## src/rtl/nand_seq_pkg.sv

```systemverilog
// Shared constants for the NAND page sequencer: frame opcodes, NAND
// command bytes, status codes, RAM frame offsets and FSM state codes.
package nand_seq_pkg;

    // Frame opcodes (ASCII, as typed on the UART)
    localparam logic [7:0] OP_READ = 8'h52;
    localparam logic [7:0] OP_ID   = 8'h49;

    // NAND command bytes
    localparam logic [7:0] NAND_READ1 = 8'h00;
    localparam logic [7:0] NAND_READ2 = 8'h30;
    localparam logic [7:0] NAND_RDID  = 8'h90;

    // Status byte values written back into the frame
    localparam logic [7:0] ST_OK      = 8'h00;
    localparam logic [7:0] ST_BADOP   = 8'h01;
    localparam logic [7:0] ST_TIMEOUT = 8'h02;

    // Frame layout offsets inside the command RAM
    localparam int unsigned OFS_OP   = 0;
    localparam int unsigned OFS_ADDR = 1;
    localparam int unsigned OFS_STAT = 6;
    localparam int unsigned OFS_DATA = 8;

    // FSM state codes
    localparam int         STATE_W  = 4;
    localparam logic [3:0] S_IDLE   = 4'd0;
    localparam logic [3:0] S_FETCH  = 4'd1;
    localparam logic [3:0] S_CMD1   = 4'd2;
    localparam logic [3:0] S_ADDR   = 4'd3;
    localparam logic [3:0] S_CMD2   = 4'd4;
    localparam logic [3:0] S_WAIT   = 4'd5;
    localparam logic [3:0] S_READ   = 4'd6;
    localparam logic [3:0] S_STATUS = 4'd7;
    localparam logic [3:0] S_DONE   = 4'd8;

    // True for the opcodes this block knows how to execute
    function automatic logic op_valid(input logic [7:0] op);
        return (op == OP_READ) || (op == OP_ID);
    endfunction

endpackage

```

## src/rtl/nand_strobe_timer.sv

```systemverilog
// One active-low strobe pulse: T_PULSE cycles low then T_PULSE cycles high.
// A go pulse starts a new strobe in the next cycle; go may be issued in the
// last cycle of a running pulse so strobes can be chained back to back.
module nand_strobe_timer #(
    parameter int T_PULSE = 4
) (
    input  logic clk,
    input  logic rst,
    input  logic go,
    output logic strobe_n,
    output logic sample,
    output logic rise_edge,
    output logic last,
    output logic busy
);

    localparam int CW = $clog2(2 * T_PULSE + 1);
    localparam logic [CW-1:0] LOW_LAST = CW'(T_PULSE - 1);
    localparam logic [CW-1:0] RISE_CNT = CW'(T_PULSE);
    localparam logic [CW-1:0] END_CNT  = CW'(2 * T_PULSE - 1);

    logic          active;
    logic [CW-1:0] cnt;

    // Phase counter: runs 0..2*T_PULSE-1 while a strobe is in flight
    always_ff @(posedge clk or negedge rst) begin
        if (!rst) begin
            active <= 1'b0;
            cnt    <= '0;
        end else if (go) begin
            active <= 1'b1;
            cnt    <= '0;
        end else if (active) begin
            if (cnt == END_CNT) begin
                active <= 1'b0;
            end else begin
                cnt <= cnt + 1'b1;
            end
        end
    end

    assign busy      = active;
    assign strobe_n  = !(active && (cnt <= LOW_LAST));
    assign sample    = active && (cnt == LOW_LAST);
    assign rise_edge = active && (cnt == RISE_CNT);
    assign last      = active && (cnt == END_CNT);

endmodule

```

## src/rtl/nand_page_sequencer.sv

```systemverilog
// Executes one command frame from the shared command RAM on the NAND bus
// (page read or read-ID) and writes status plus data back into the frame.
module nand_page_sequencer
    import nand_seq_pkg::*;
#(
    parameter int T_PULSE    = 4,
    parameter int T_WB       = 16,
    parameter int RB_TIMEOUT = 1000000,
    parameter int PAGE_BYTES = 2112,
    parameter int ADDR_W     = 12
) (
    input  logic                clk,
    input  logic                rst,
    input  logic                start,
    output logic                done,
    output logic [ADDR_W-1:0]   ram_addr,
    output logic                ram_r_e,
    output logic                ram_w_e,
    output logic [7:0]          ram_wdata,
    input  logic [7:0]          ram_rdata,
    output logic                ce,
    output logic                we,
    output logic                re,
    output logic                cle,
    output logic                ale,
    input  logic                rb,
    input  logic [7:0]          io_in,
    output logic [7:0]          io_out,
    output logic                io_drive_en,
    output logic [STATE_W-1:0]  state_dbg
);

    localparam int WMAX = (RB_TIMEOUT > T_WB) ? RB_TIMEOUT : T_WB;
    localparam int WW   = $clog2(WMAX + 1);
    localparam logic [WW-1:0] TWB_LAST = WW'(T_WB - 1);
    localparam logic [WW-1:0] TO_LAST  = WW'(RB_TIMEOUT - 1);
    localparam logic [11:0]   PAGE_LAST = 12'(PAGE_BYTES - 1);

    logic [3:0]      state;
    logic [11:0]     cnt;        // FETCH index, address index, byte index, status index
    logic [7:0]      opcode;
    logic [4:0][7:0] addr_b;
    logic [7:0]      status;
    logic [7:0]      sample_q;
    logic            seen_low;
    logic [WW-1:0]   wcnt;

    logic            go;
    logic            strobe_n;
    logic            t_sample;
    logic            t_rise;
    logic            t_last;
    logic            t_busy;

    logic            is_r;
    logic [11:0]     addr_last;
    logic [11:0]     read_last;
    logic            wait_go;
    logic            wait_to;

    assign is_r      = (opcode == OP_READ);
    assign addr_last = is_r ? 12'd4 : 12'd0;
    assign read_last = is_r ? PAGE_LAST : 12'd4;
    assign state_dbg = state;

    // Leave WAIT_BUSY when rb is high after a low phase, or when rb never fell within T_WB
    assign wait_go = (state == S_WAIT) &&
                     ((seen_low && rb) || (!seen_low && rb && (wcnt == TWB_LAST)));
    assign wait_to = (state == S_WAIT) && seen_low && !rb && (wcnt == TO_LAST);

    nand_strobe_timer #(
        .T_PULSE (T_PULSE)
    ) u_timer (
        .clk       (clk),
        .rst       (rst),
        .go        (go),
        .strobe_n  (strobe_n),
        .sample    (t_sample),
        .rise_edge (t_rise),
        .last      (t_last),
        .busy      (t_busy)
    );

    // Strobe launch: first pulse on entering a bus phase, then chained on the last cycle
    always_comb begin
        go = 1'b0;
        case (state)
            S_FETCH: go = (cnt == 12'd6) && op_valid(opcode);
            S_CMD1:  go = t_last;
            S_ADDR:  go = t_last;
            S_WAIT:  go = wait_go;
            S_READ:  go = t_last && (cnt != read_last);
            default: go = 1'b0;
        endcase
    end

    // Main sequencer: frame fetch, NAND phases, status write-back, handshake with start
    always_ff @(posedge clk or negedge rst) begin
        if (!rst) begin
            state    <= S_IDLE;
            cnt      <= '0;
            opcode   <= '0;
            addr_b   <= '0;
            status   <= ST_OK;
            sample_q <= '0;
            seen_low <= 1'b0;
            wcnt     <= '0;
        end else begin
            case (state)
                S_IDLE: begin
                    if (start) begin
                        state  <= S_FETCH;
                        cnt    <= '0;
                        status <= ST_OK;
                    end
                end
                S_FETCH: begin
                    // Data for address i arrives in cycle i+1
                    if (cnt == 12'd1) begin
                        opcode <= ram_rdata;
                    end else if (cnt != 12'd0) begin
                        addr_b[cnt[2:0] - 3'd2] <= ram_rdata;
                    end
                    if (cnt == 12'd6) begin
                        cnt <= '0;
                        if (op_valid(opcode)) begin
                            state <= S_CMD1;
                        end else begin
                            status <= ST_BADOP;
                            state  <= S_STATUS;
                        end
                    end else begin
                        cnt <= cnt + 1'b1;
                    end
                end
                S_CMD1: begin
                    if (t_last) begin
                        state <= S_ADDR;
                        cnt   <= '0;
                    end
                end
                S_ADDR: begin
                    if (t_last) begin
                        if (cnt == addr_last) begin
                            state <= is_r ? S_CMD2 : S_READ;
                            cnt   <= '0;
                        end else begin
                            cnt <= cnt + 1'b1;
                        end
                    end
                end
                S_CMD2: begin
                    // Hold until the confirm strobe has fully completed
                    if (!t_busy) begin
                        state    <= S_WAIT;
                        wcnt     <= '0;
                        seen_low <= 1'b0;
                    end
                end
                S_WAIT: begin
                    if (wait_go) begin
                        state <= S_READ;
                        cnt   <= '0;
                    end else if (wait_to) begin
                        status <= ST_TIMEOUT;
                        state  <= S_STATUS;
                        cnt    <= '0;
                    end else if (!seen_low && !rb) begin
                        seen_low <= 1'b1;
                        wcnt     <= '0;
                    end else begin
                        wcnt <= wcnt + 1'b1;
                    end
                end
                S_READ: begin
                    if (t_sample) begin
                        sample_q <= io_in;
                    end
                    if (t_last) begin
                        if (cnt == read_last) begin
                            state <= S_STATUS;
                            cnt   <= '0;
                        end else begin
                            cnt <= cnt + 1'b1;
                        end
                    end
                end
                S_STATUS: begin
                    if (cnt == 12'd1) begin
                        state <= S_DONE;
                        cnt   <= '0;
                    end else begin
                        cnt <= cnt + 1'b1;
                    end
                end
                S_DONE: begin
                    if (!start) begin
                        state <= S_IDLE;
                    end
                end
                default: state <= S_IDLE;
            endcase
        end
    end

    // NAND bus outputs decoded from state so an asynchronous reset releases them at once
    always_comb begin
        ce          = 1'b1;
        cle         = 1'b0;
        ale         = 1'b0;
        io_drive_en = 1'b0;
        io_out      = 8'h00;
        we          = 1'b1;
        re          = 1'b1;
        case (state)
            S_CMD1: begin
                ce          = 1'b0;
                cle         = 1'b1;
                io_drive_en = 1'b1;
                io_out      = is_r ? NAND_READ1 : NAND_RDID;
                we          = strobe_n;
            end
            S_ADDR: begin
                ce          = 1'b0;
                ale         = 1'b1;
                io_drive_en = 1'b1;
                io_out      = addr_b[cnt[2:0]];
                we          = strobe_n;
            end
            S_CMD2: begin
                ce          = 1'b0;
                cle         = 1'b1;
                io_drive_en = 1'b1;
                io_out      = NAND_READ2;
                we          = strobe_n;
            end
            S_WAIT: ce = 1'b0;
            S_READ: begin
                ce = 1'b0;
                re = strobe_n;
            end
            default: ;
        endcase
    end

    // RAM port: reads only while fetching, one write per received byte, two status writes
    always_comb begin
        ram_addr  = '0;
        ram_r_e   = 1'b0;
        ram_w_e   = 1'b0;
        ram_wdata = 8'h00;
        done      = (state == S_DONE);
        case (state)
            S_FETCH: begin
                if (cnt < 12'd6) begin
                    ram_addr = ADDR_W'(cnt);
                    ram_r_e  = 1'b1;
                end
            end
            S_READ: begin
                ram_addr  = ADDR_W'(OFS_DATA) + ADDR_W'(cnt);
                ram_w_e   = t_rise;
                ram_wdata = t_rise ? sample_q : 8'h00;
            end
            S_STATUS: begin
                ram_addr  = ADDR_W'(OFS_STAT) + ADDR_W'(cnt);
                ram_w_e   = 1'b1;
                ram_wdata = (cnt == 12'd0) ? status : 8'h00;
            end
            default: ;
        endcase
    end

endmodule

```

## config.mk

```make
export PLATFORM = ihp-sg13g2
export DESIGN_NAME = nand_page_sequencer
export DESIGN_NICKNAME = d
export VERILOG_FILES = /design/src/rtl/nand_seq_pkg.sv /design/src/rtl/nand_strobe_timer.sv /design/src/rtl/nand_page_sequencer.sv
export SDC_FILE = /design/constraint.sdc
export NUM_CORES = 1
export LEC_CHECK = 0
export BUFFER_PORTS_ARGS = -buffer_cell sg13g2_buf_4
export CAP_MARGIN = 0
export CORE_MARGIN = 17
export CORE_UTILIZATION = 60
export DETAILED_ROUTE_END_ITERATION = 7
export PLACE_DENSITY_LB_ADDON = 0.05
export SKIP_CTS_REPAIR_TIMING = 1
export SYNTH_ARGS = -nofsm -noshare
export SYNTH_HDL_FRONTEND = slang
export SYNTH_SLANG_ARGS = --single-unit
```

## constraint.sdc

```tcl
create_clock -name clk -period 1.6 [get_ports clk]
set_input_delay 0.48 -clock clk [delete_from_list [all_inputs] [get_ports clk]]
set_output_delay 0.48 -clock clk [all_outputs]
set_load 0.02 [all_outputs]
```

# Word level (Yosys, flattened, before mapping)
# Index checks and enable logic that the tools add are counted.
# W data, S select, Z words.
[totals]
ff_bits = 106
latchBits = 0
ramBits = 0
rom_bits = 0
output_inout_bits = 41
word_cells = 175
mem_count = 0
[op_classes]
add_sub_neg = 6
n_mul = 0
div_mod_pow = 0
magnitude_cmp = 5
eq_ne = 37
shift = 0
muxes = 72
bitwise = 1
n_reduce_logical = 40
[ops]
columns = ["operator", "count"]
rows = [
  ["$mux W12", 12],
  ["$pmux W12 S7", 1],
  ["$mux W20", 4],
  ["$mux W8", 10],
  ["$mux W4", 15],
  ["$pmux W8 S3", 2],
  ["$bwmux W40", 1],
  ["$pmux W20 S2", 1],
  ["$pmux W12 S3", 1],
  ["$pmux W4 S9", 1],
  ["$ne A2 B2 Y1 const B", 15],
  ["$bmux W8 S3", 1],
  ["$demux W8 S3", 1],
  ["$eq A4 B3 Y1 const B", 6],
  ["$add A20 B1 Y20 const B", 1],
  ["$eq A20 B20 Y1 const B", 1],
  ["$eq A20 B4 Y1 const B", 1],
  ["$eq A8 B7 Y1 const B", 2],
  ["$pmux W8 S2", 1],
  ["$logic_and A1 B1 Y1", 15],
  ["$mux W1", 15],
  ["$add A12 B1 Y12 const B", 1],
  ["$add A3 B12 Y12 const A", 1],
  ["$add A4 B12 Y12 const A", 1],
  ["other kinds (38)", 51],
]

# Depth between registers and ports, before layout
# Gate-level depths: netlist of the first run.
[logic_depth]
depth_word = 8
mapped_depth = 11
mapped_depth_nobuf = 7

# Cells and area by module
# A second synthesis of the first run with hierarchy kept.
[unflattened]
cells_unflattened = 678
area_unflattened_um2 = 11043.9
[by_module_without_submodules]
columns = ["module", "instances", "cells_per_inst", "area_each_um2", "seq_area_each_um2"]
rows = [
  ["nand_page_sequencer", 1, 649, 10583.0, 4653.9],
  ["nand_strobe_timer", 1, 29, 460.9, 244.9],
]

# Worst setup path after synthesis of the first run
# OpenSTA, ideal clock, no wires.
[synth_path]
path_type = "reg2out"
startpoint = "register state[2] (netlist: state_dbg[2])"
endpoint = "output ram_addr[1]"
t_arrival_ps = 1242
required_ps = 1120
slack_ps = -122
stages_incl_launch_ff = 7
n_path_buf = 1
cell_sequence = "dfrbpq_1 buf_2 nor2_2 nand3_1 nor3_1 o21ai_1 o21ai_1"
[synth_via]
elab_chain_len = 2
word_cells_on_any_way = 4
classes_between = "eq/ne (3); mux (1)"
[synth_rtl]
columns = ["item", "line_no", "text"]
rows = [
  ["start: declaration", "nand_page_sequencer.sv:39", "logic [3:0] state;"],
  ["start signal: assignment", "nand_page_sequencer.sv:145", "state <= is_r ? S_CMD2 : S_READ;"],
  ["$eq A4 B3 Y1 / $eq A4 B1 Y1 (equally long branches)", "nand_page_sequencer.sv:253", "case (state)"],
  ["$pmux W12 S3 (*)", "nand_page_sequencer.sv:253", ""],
  ["end: declaration", "nand_page_sequencer.sv:16", "output logic [ADDR_W-1:0] ram_addr,"],
]
# Every way passes the cells marked *; elsewhere a longest branch is shown, timed or not.

# Worst setup path in the final report of the first run
[layout_path]
startpoint = "register cnt[4]"
endpoint = "output ram_addr[1]"
[layout_via]
elab_chain_len = 3
[layout_rtl]
columns = ["item", "line_no", "text"]
rows = [
  ["start: declaration", "nand_page_sequencer.sv:40", "logic [11:0] cnt;"],
  ["start signal: assignment", "nand_page_sequencer.sv:133", "cnt <= cnt + 1'b1;"],
  ["start signal: assignment", "nand_page_sequencer.sv:148", "cnt <= cnt + 1'b1;"],
  ["start signal: assignment", "nand_page_sequencer.sv:184", "cnt <= cnt + 1'b1;"],
  ["$lt A12 B3 Y1", "nand_page_sequencer.sv:255", "if (cnt < 12'd6) begin"],
  ["$mux W12", "nand_page_sequencer.sv:255", ""],
  ["$pmux W12 S3", "nand_page_sequencer.sv:253", ""],
]
# Every way passes these cells.

==> results of run 1 <==
[cells by family (layout without fill, tap and decap cells)]
logic type | count (synthesis) | after routing | synth area share, %
flip-flops | 100 | 100 | 44.16
AO/OA/AOI/OAI | 136 | 136 | 12.70
XOR/XNOR | 10 | 10 | 1.308
multiplexers | 68 | 68 | 12.04
buffers and inverters | 92 | 287 | 7.098
AND/OR/NAND/NOR | 272 | 272 | 22.70
[power by group through the flow]
stage,sequential [uW],clock [uW],combinational (uW)
after floorplan,4220,0,2140
after global placement,4280,0,3140
after detailed placement,4300,0,3200
after CTS,4260,1450,3220
after global routing,4330,1540,4260
final,4290,1430,3950
[metrics by stage]
step | util, % | worst slack (ns) | power [uW]
after floorplan | - | 0.01142 | 6360
after global placement | 68.98 | -0.02898 | 7423
after detailed placement | 68.98 | -0.05536 | 7500
after CTS | 71.53 | -0.3279 | 8937
after global routing | 76.71 | -0.3785 | 10130
final | 76.71 | -0.2918 | 9679
[cells in the final DEF (no fill, tap or decap), types with 5 or more instances in the layout]
| cell type | instances |
|---|---|
| nand2_2 | 6 |
| dfrbpq_1 | 86 |
| nand3b_1 | 9 |
| buf_4 | 52 |
| nor2_2 | 14 |
| nand2_1 | 48 |
| xor2_1 | 5 |
| o21ai_1 | 53 |
| mux2_1 | 62 |
| nor2_1 | 39 |
| a221oi_1 | 9 |
| nand4_1 | 10 |
| a21oi_1 | 29 |
| nor2b_2 | 6 |
| nand2b_1 | 20 |
| dfrbpq_2 | 14 |
| buf_1 | 106 |
| nor3_1 | 11 |
| or2_1 | 8 |
| nor4_2 | 9 |
| nand3_1 | 32 |
| a21o_1 | 28 |
| mux4_1 | 5 |
| nor2b_1 | 8 |
| xnor2_1 | 5 |
| buf_2 | 32 |
| buf_8 | 46 |
| and2_1 | 28 |
| a22oi_1 | 14 |
| inv_1 | 46 |
[worst max path at each step]
| stage | depth (start not counted) | to | from |
|---|---|---|---|
| 4_1_cts | 6 | ram_wdata[0] | cnt[7]$_DFFE_PN0P_ |
| 3_3_place_gp | 6 | cnt[4]$_DFFE_PN0P_ | rb |
| 6_report | 6 | ram_addr[1] | cnt[4]$_DFFE_PN0P_ |
| 3_5_place_dp | 8 | cnt[5]$_DFFE_PN0P_ | rb |
| 2_1_floorplan | 8 | ram_wdata[0] | state_dbg[1]$_DFFE_PN0P_ |
| 5_1_grt | 6 | ram_addr[1] | cnt[4]$_DFFE_PN0P_ |
[layer usage]
layer	wire length, um	up-vias
Metal2	12140	2692
Metal1	-	2827
Metal3	10140	199
Metal5	15	-
Metal4	1091	5
[registers in the layout, summed over array words and instances, names as in the netlist, 2 cells and up]
name,flops
addr_b,40
cnt,12
opcode,8
sample_q,8
state_dbg,4
status,2
u_timer.cnt,4
wcnt,20
[layout make-up]
class | count | area share, %
inverters | 37 | 1.532
repair buffers | 221 | 18.91
clock buffers | 17 | 2.853
flip-flops and latches | 100 | 35.85
multi-input cells | 486 | 40.38
clock inverters | 12 | 0.4755
[worst register-to-register path: cells and delay by family (launching register included)]
| kind | cells | stage delay, ns |
|---|---|---|
| multiplexers | 1 | 0.13 |
| AND/OR/NAND/NOR | 2 | 0.50 |
| AO/OA/AOI/OAI | 2 | 0.29 |
| buffers and inverters | 3 | 0.33 |
| flip-flops | 1 | 0.20 |
==> flow_summary.json, run 1 <==
{
  "status": "finished, violations left",
  "violations": "fanout limit, setup timing",
  "r2r_start": "cnt[4]$_DFFE_PN0P_",
  "cts_buffers": 17,
  "p_leak_uw": 0.3673,
  "pwr-share-comb_pct": 40.8,
  "track_usage_pct": 10.59,
  "fmax_ghz": 0.5286,
  "synth_top_area_cell": "dfrbpq_1",
  "drc_errors": 0,
  "ys_ff_latch": 100,
  "syn_area_per_cell_um2": 16.36,
  "cpMostUsedCell": "o21ai_1",
  "internal_power_uw": 6789,
  "die_area_um2": 28890,
  "tritoncts": "built",
  "antenna_found_initial": 0,
  "htreeDepth": 4,
  "area_growth_pct": 23.81,
  "routed_wl_mm": 23.39,
  "ys.flop_type": "dfrbpq_1",
  "synth_cell_type_count": 38,
  "diodes": 0,
  "hp-start": "status[0]$_DFFE_PN0P_",
  "gp_congestion": 0.5201,
  "final-seq-area_um2": 4924,
  "tightestPinTransition_ns": 0.2743,
  "final_net_count": 883,
  "cap_viol_max_count": 0,
  "yosysWarnings": 1,
  "crit_fanout": 4,
  "netlist_instances": 678,
  "dp_hpwl_mm": 17.02,
  "place_area_um2": 12350,
  "hold_viol_final": 0,
  "clkLatencyLatePin_ns": 0.33,
  "yosys-top-cells-count": "dfrbpq_1, mux2_1, nand2_1",
  "via_per_inst": 6.556,
  "dr.pass1.iters": 5,
  "cts.sinks": 100,
  "fillCellCount": 762,
  "max_stage_delay_ns": 0.20,
  "sequentialPowerShare_pct": 44.4,
  "switching_power_uw": 2889,
  "slew_viol_final": 0,
  "netlist_top_cells_area": "dfrbpq_1, mux2_1, o21ai_1",
  "syn_area_um2": 11100,
  "clock_power_share_pct": 14.8,
  "grt_pass1_wl_mm": 35.77,
  "dp_cells": 801,
  "fp.dieH_um": 170.0,
  "io_pins": 61,
  "sw_frac_of_total_pct": 29.85,
  "synth_seq_area_share_pct": 44.16,
  "peakVddDrop_v": 0.01397,
  "grt_pass1_vias": 5508,
  "crit_type": "reg2out",
  "hold_depth": 2,
  "die_x_um": 170.0,
  "critPathTopFamily": "simple AND/OR/NAND/NOR gates",
  "min_to": "status[0]$_DFFE_PN0P_",
  "multi_input_area_um2": 5547,
  "layout.cells.non_filler": 873,
  "drive_gt1_share_pct": 22.34,
  "r2r-end": "cnt[0]$_DFFE_PN0P_",
  "syn-num-nets": 698,
  "cp.buffers_inverters": 1,
  "worstRegToRegCells": 8,
  "num_vias": 5723,
  "fin_area_um2": 13740,
  "io_buffers": 60,
  "r2r_setup_slack_ns": 0.03,
  "cp_cell_sequence": "nor4_2, nand3b_1, nor3_2, o21ai_1, o21ai_1, buf_4",
  "cts.path.max_buffers": 2,
  "busiest_layer": "Metal2",
  "synth.most_common_cell": "dfrbpq_1",
  "fin_crit_ns": 1.892,
  "antenna_left": 0,
  "setup_tns_ns": -4.627,
  "hold_slack_ns": 0.3115,
  "rsz0062_at_grt": "true",
  "post_drt_wl_per_cell_um": 26.79,
  "drt_iter0_markers": 327,
  "arrival_ns": 1.41,
  "start_util_pct": 61.96,
  "critPathSlowestCell": "dfrbpq_1",
  "skew_ns": 0.007043,
  "core.rowCount": 35,
  "fin_ws_ns": -0.2918,
  "use_metal4_pct": 0.1736,
  "fin_crit_sh_pct": 118.2,
  "metal2_usage_pct": 26.70,
  "clk_pin_slew_ns": 0.04,
  "p_per_area_nw_per_um2": 704.6,
  "grt_max_degree": 17,
  "start_kind": "register",
  "grt.overflow.total": 0,
  "setup_viol": 33,
  "drv_fanout": 1,
  "core_region_area_um2": 17910,
  "grt_use_metal3_pct": 16.62,
  "hold_path.class": "reg2reg",
  "end_kind": "output pin",
  "tap_cells": 0,
  "max_slew_margin_pct": 89.06,
  "cts_root_buf": "buf_4",
  "yosysTopAreaCellShare_pct": 44.16,
  "required_ns": 1.12
}
Note: power is estimated with default switching activity, not from simulation.
==> run 2: changes to the inputs <==
--- a/config.mk
+++ b/config.mk
@@ -14,4 +14,5 @@
 export SKIP_CTS_REPAIR_TIMING = 1
 export SYNTH_ARGS = -nofsm -noshare
 export SYNTH_HDL_FRONTEND = slang
+export SYNTH_HIERARCHICAL = 1
 export SYNTH_SLANG_ARGS = --single-unit
==> flow_summary.json, run 2 <==
{
  "status": "finished, violations left",
  "violations": "fanout limit, setup timing",
  "ys.flop_type": "dfrbpq_1",
  "tritoncts": "built",
  "via_per_inst": 6.667,
  "die_area_um2": 28790,
  "netlist_instances": 678,
  "drt_iter0_markers": 365,
  "htreeDepth": 4,
  "io_buffers": 60,
  "syn_area_per_cell_um2": 16.29,
  "end_kind": "output pin",
  "cts_buffers": 17,
  "setup_tns_ns": -8.215,
  "fin_ws_ns": -0.3305,
  "max_slew_margin_pct": 87.12,
  "largest_reg_flops": 40,
  "start_kind": "register",
  "layout_commonest_cell": "buf_1",
  "skew_ns": 0.005534,
  "antenna_found_initial": 0,
  "hold_path.class": "reg2reg",
  "p_leak_uw": 0.3575,
  "num_vias": 5940,
  "p_per_area_nw_per_um2": 784.0,
  "setup_viol": 37,
  "hold_viol_final": 0,
  "cts.sinks": 100,
  "fmax_ghz": 0.5180,
  "dr.pass1.iters": 5,
  "core_region_area_um2": 17910,
  "grt_pass1_wl_mm": 37.08,
  "grt.overflow.total": 0,
  "synth_seq_area_share_pct": 44.36,
  "fp.dieH_um": 169.7,
  "track_usage_pct": 11.13,
  "netlist_top_cells_area": "dfrbpq_1, mux2_1, o21ai_1",
  "required_ns": 1.12,
  "peakVddDrop_v": 0.01525,
  "slew_viol_final": 0,
  "io_pins": 61,
  "clk_pin_slew_ns": 0.04,
  "cts_root_buf": "buf_4",
  "drive_gt1_share_pct": 23.57,
  "final_cell_mix": "buf_1, dfrbpq_1, o21ai_1",
  "tap_cells": 0,
  "syn-num-nets": 698,
  "routed_wl_mm": 24.97,
  "dp_hpwl_mm": 18.24,
  "clkLatencyLatePin_ns": 0.34,
  "yosysTopAreaCellShare_pct": 44.36,
  "gp_congestion": 0.4874,
  "synth.most_common_cell": "dfrbpq_1",
  "drc_errors": 0,
  "fin_crit_sh_pct": 120.7,
  "cap_viol_max_count": 0,
  "syn_area_um2": 11040,
  "area_growth_pct": 26.33,
  "final_net_count": 901,
  "start_util_pct": 61.67,
  "crit_fanout": 6,
  "core.rowCount": 35,
  "regMostFlops": "addr_b",
  "die_x_um": 169.7,
  "tightestPinTransition_ns": 0.3229,
  "fin_crit_ns": 1.930,
  "synth_cell_type_count": 35,
  "post_drt_wl_per_cell_um": 28.03,
  "top_regs": "addr_b: 40 flops, wcnt: 20 flops, cnt: 12 flops",
  "arrival_ns": 1.45,
  "total_power_uw": 10940,
  "yosys-top-cells-count": "dfrbpq_1, o21ai_1, mux2_1",
  "drv_fanout": 1,
  "grt_pass1_vias": 5562,
  "diodes": 0,
  "yosysWarnings": 4,
  "synth_top_area_cell": "dfrbpq_1",
  "rsz0062_at_grt": "true",
  "ys_ff_latch": 100,
  "cts.path.max_buffers": 2,
  "antenna_left": 0,
  "crit_type": "reg2out",
  "grt_max_degree": 17
}
-- run 2: cell count changes after synthesis, sizes merged, moves of 5 or more --
cell	before	now
nand3b	9	2
inv	37	25
xor2	5	0
nor3	14	26
o21ai	53	69
nand4	10	20
and2	28	20
or2	8	14
a21o	28	18
nor4	13	18
a21oi	32	39
nor2	53	48
-- run 2: worst paths after layout --
check	startpoint	endpoint	depth (start not counted)	slack [ns]
min	addr_b[31]$_DFFE_PN0P_	addr_b[31]$_DFFE_PN0P_	1	0.32
max in group asynchronous	rst	addr_b[6]$_DFFE_PN0P_	3	0.79
min in group asynchronous	rst	opcode[0]$_DFFE_PN0P_	2	0.47
min reg2reg	addr_b[31]$_DFFE_PN0P_	addr_b[31]$_DFFE_PN0P_	1	0.32
max reg2reg	state_dbg[2]$_DFFE_PN0P_	state_dbg[2]$_DFFE_PN0P_	15	-0.01
max	cnt[3]$_DFFE_PN0P_	ram_addr[11]	7	-0.33
-- run 2: routing by layer --
layer / track usage, % / wire length (um)
Metal2: 28.81 / 12970
Metal3: 16.77 / 10610
Metal4: 0.3156 / 1373
Metal5: 0 / 15
-- run 2: final cells by class --
type,count,area (um2)
clock inverters,12,65.32
flip-flops and latches,100,4919
multi-input cells,498,5701
fillers,753,3955
clock buffers,17,391.9
inverters,25,145.2
repair buffers,239,2731
-- run 2: where the power goes --
group          internal [uW]  switching (uW)  total, uW
registers               4330             333       4660
logic                   2330            2500       4830
clock network            778             669       1450
total                   7430            3510      10900
-- run 2: logic make-up after synthesis --
group | after synthesis | share of synthesized area, %
and+or+nand+nor | 283 | 23.94
AOI/OAI and AO/OA | 142 | 12.81
DFF | 100 | 44.36
buffers and inverters | 80 | 6.013
muxes | 67 | 12.09
xor gates and xnor gates | 6 | 0.7886
-- run 2: through the flow --
stage	cell area [um2]	utilization [%]	setup WS, ns	cells	hold WS (ns)
final	13950	77.91	-0.3305	891	0.3194
after global routing	13950	77.91	-0.4334	891	0.3041
after CTS	12920	72.14	-0.3713	836	0.3182
after detailed placement	12460	69.58	-0.01972	807	0.3095
after global placement	12460	69.58	0.006512	807	0.3039
after floorplan	11070	-	0.001211	678	0.2791
-- run 2: worst max-delay path, stage by stage (launching register included) --
cell and delay [ns]:
dfrbpq_2 0.22, and4_1 0.21, and4_1 0.22, nand2_1 0.11
a21oi_1 0.08, nor2_1 0.07, nor3_2 0.10, buf_4 0.12
==> run 3: changes to the inputs <==
--- a/config.mk
+++ b/config.mk
@@ -8,11 +8,10 @@
 export BUFFER_PORTS_ARGS = -buffer_cell sg13g2_buf_4
 export CAP_MARGIN = 0
 export CORE_MARGIN = 17
-export CORE_UTILIZATION = 60
+export CORE_UTILIZATION = 54
 export DETAILED_ROUTE_END_ITERATION = 7
 export PLACE_DENSITY_LB_ADDON = 0.05
 export SKIP_CTS_REPAIR_TIMING = 1
 export SYNTH_ARGS = -nofsm -noshare
 export SYNTH_HDL_FRONTEND = slang
-export SYNTH_HIERARCHICAL = 1
 export SYNTH_SLANG_ARGS = --single-unit
==> constraint.sdc (replaced) <==
create_clock -name clk -period 1.7 [get_ports clk]
set_input_delay 0.51 -clock clk [delete_from_list [all_inputs] [get_ports clk]]
set_output_delay 0.51 -clock clk [all_outputs]
set_load 0.02 [all_outputs]
==> flow_summary.json, run 3 (synthesis results as in run 1) <==
{
  "fin_crit_ns": 1.890,
  "die_area_um2": 31450,
  "arrival_ns": 1.38,
  "cp_cell_sequence": "nor4_2, nand3b_1, buf_2, nor3_2, buf_2, o21ai_1, inv_1, buf_8",
  "dr.pass1.iters": 4,
  "peakVddDrop_v": 0.01233,
  "start_util_pct": 55.46,
  "drt_iter0_markers": 437,
  "antenna_left": 0,
  "diodes": 0,
  "slew_viol_final": 0,
  "hold_slack_ns": 0.3139,
  "drv_fanout": 1,
  "cts_buffers": 17,
  "setup_tns_ns": -1.288,
  "area_growth_pct": 25.76,
  "clk_pin_slew_ns": 0.03,
  "largest_reg_flops": 40,
  "clkLatencyLatePin_ns": 0.30,
  "tightestPinTransition_ns": 0.2958,
  "end_kind": "output pin",
  "rsz0062_at_grt": "true",
  "cpMostUsedCell": "buf_2",
  "io_pins": 61,
  "gp_congestion": 0.4687,
  "violations": "fanout limit, setup timing",
  "max_slew_margin_pct": 88.20,
  "grt_pass1_wl_mm": 35.18,
  "crit_fanout": 3,
  "hold_path.class": "reg2reg",
  "final_net_count": 880,
  "required_ns": 1.19,
  "fin_crit_sh_pct": 111.2,
  "tap_cells": 0,
  "die_x_um": 177.3,
  "dp_hpwl_mm": 16.87,
  "fmax_ghz": 0.5290,
  "htreeDepth": 4,
  "cts.sinks": 100,
  "grt.overflow.total": 0,
  "top_regs": "addr_b: 40 flops, wcnt: 20 flops, cnt: 12 flops",
  "fp.dieH_um": 177.3,
  "drive_gt1_share_pct": 21.49,
  "tritoncts": "built",
  "drc_errors": 0,
  "routed_wl_mm": 23.32,
  "io_buffers": 60,
  "track_usage_pct": 9.658,
  "num_vias": 5574,
  "layout_commonest_cell": "buf_1",
  "critPathSlowestCell": "dfrbpq_2",
  "cap_viol_max_count": 0,
  "via_per_inst": 6.407,
  "setup_viol": 17,
  "start_kind": "register",
  "grt_max_degree": 17,
  "p_leak_uw": 0.4857,
  "fin_ws_ns": -0.1902,
  "p_per_area_nw_per_um2": 698.8,
  "hold_viol_final": 0,
  "critPathTopFamily": "simple AND/OR/NAND/NOR gates",
  "core.rowCount": 37,
  "max_stage_delay_ns": 0.19,
  "regMostFlops": "addr_b",
  "crit_type": "reg2out",
  "status": "finished, violations left",
  "cp.buffers_inverters": 4,
  "core_region_area_um2": 20010,
  "final_cell_mix": "buf_1, dfrbpq_1, mux2_1",
  "skew_ns": 0.009323,
  "antenna_found_initial": 0,
  "grt_pass1_vias": 5361,
  "cts.path.max_buffers": 2,
  "cts_root_buf": "buf_8",
  "post_drt_wl_per_cell_um": 26.80
}
run 3: metrics by stage:
stage	std cells	setup WS [ns]	total power [uW]	instance area [um2]	util (%)
floorplan	678	0.01895	5951	11100	-
global placement	794	0.04768	6995	12290	61.44
detailed placement	794	-0.01101	7049	12290	61.44
CTS	823	-0.3201	9227	13110	65.51
global route	870	-0.3098	10220	13950	69.74
finish	870	-0.1902	9750	13950	69.74
run 3: worst register-to-register path: stages, from the launching register on:
cell	delay, ns
dfrbpq_2	0.22
buf_8	0.10
nor2_2	0.09
buf_2	0.11
buf_1	0.08
buf_1	0.09
nand2_1	0.06
mux2_2	0.16
a221oi_1	0.22
buf_2	0.14
nand4_1	0.12
a22oi_1	0.10
run 3: worst paths after layout:
| check | startpoint | end | slack, ns | cells after the start |
|---|---|---|---|---|
| worst max-delay path | cnt[10]$_DFFE_PN0P_ | ram_addr[0] | -0.19 | 8 |
| worst min-delay path | addr_b[7]$_DFFE_PN0P_ | addr_b[7]$_DFFE_PN0P_ | 0.31 | 1 |
| worst max register to register | cnt[0]$_DFFE_PN0P_ | state_dbg[1]$_DFFE_PN0P_ | 0.08 | 11 |
| worst min register to register | addr_b[7]$_DFFE_PN0P_ | addr_b[7]$_DFFE_PN0P_ | 0.31 | 1 |
| max in group asynchronous | rst | wcnt[10]$_DFFE_PN0P_ | 0.78 | 3 |
| min in group asynchronous | rst | addr_b[0]$_DFFE_PN0P_ | 0.43 | 1 |
run 3: power breakdown:
| group | internal [uW] | total [uW] | switching [uW] |
|---|---|---|---|
| clock network | 1430 | 2150 | 724 |
| registers | 3790 | 4050 | 264 |
| logic | 1780 | 3540 | 1770 |
run 3: metal layers:
layer / track usage [%] / wire [um] / part of all wire, %
Metal2: 24.48 / 12310 / 53
Metal5: 0 / 19 / 0.081
Metal3: 15.12 / 9951 / 43
Metal4: 0.05730 / 1032 / 4.4
run 3: area by class of cell:
cell class | instances | area [um2]
Clock buffer | 17 | 749.3
Clock inverter | 12 | 65.32
Fill cell | 936 | 6053
Inverter | 37 | 208.7
Multi-Input combinational cell | 486 | 5518
Sequential cell | 100 | 4919
Timing Repair Buffer | 218 | 2493
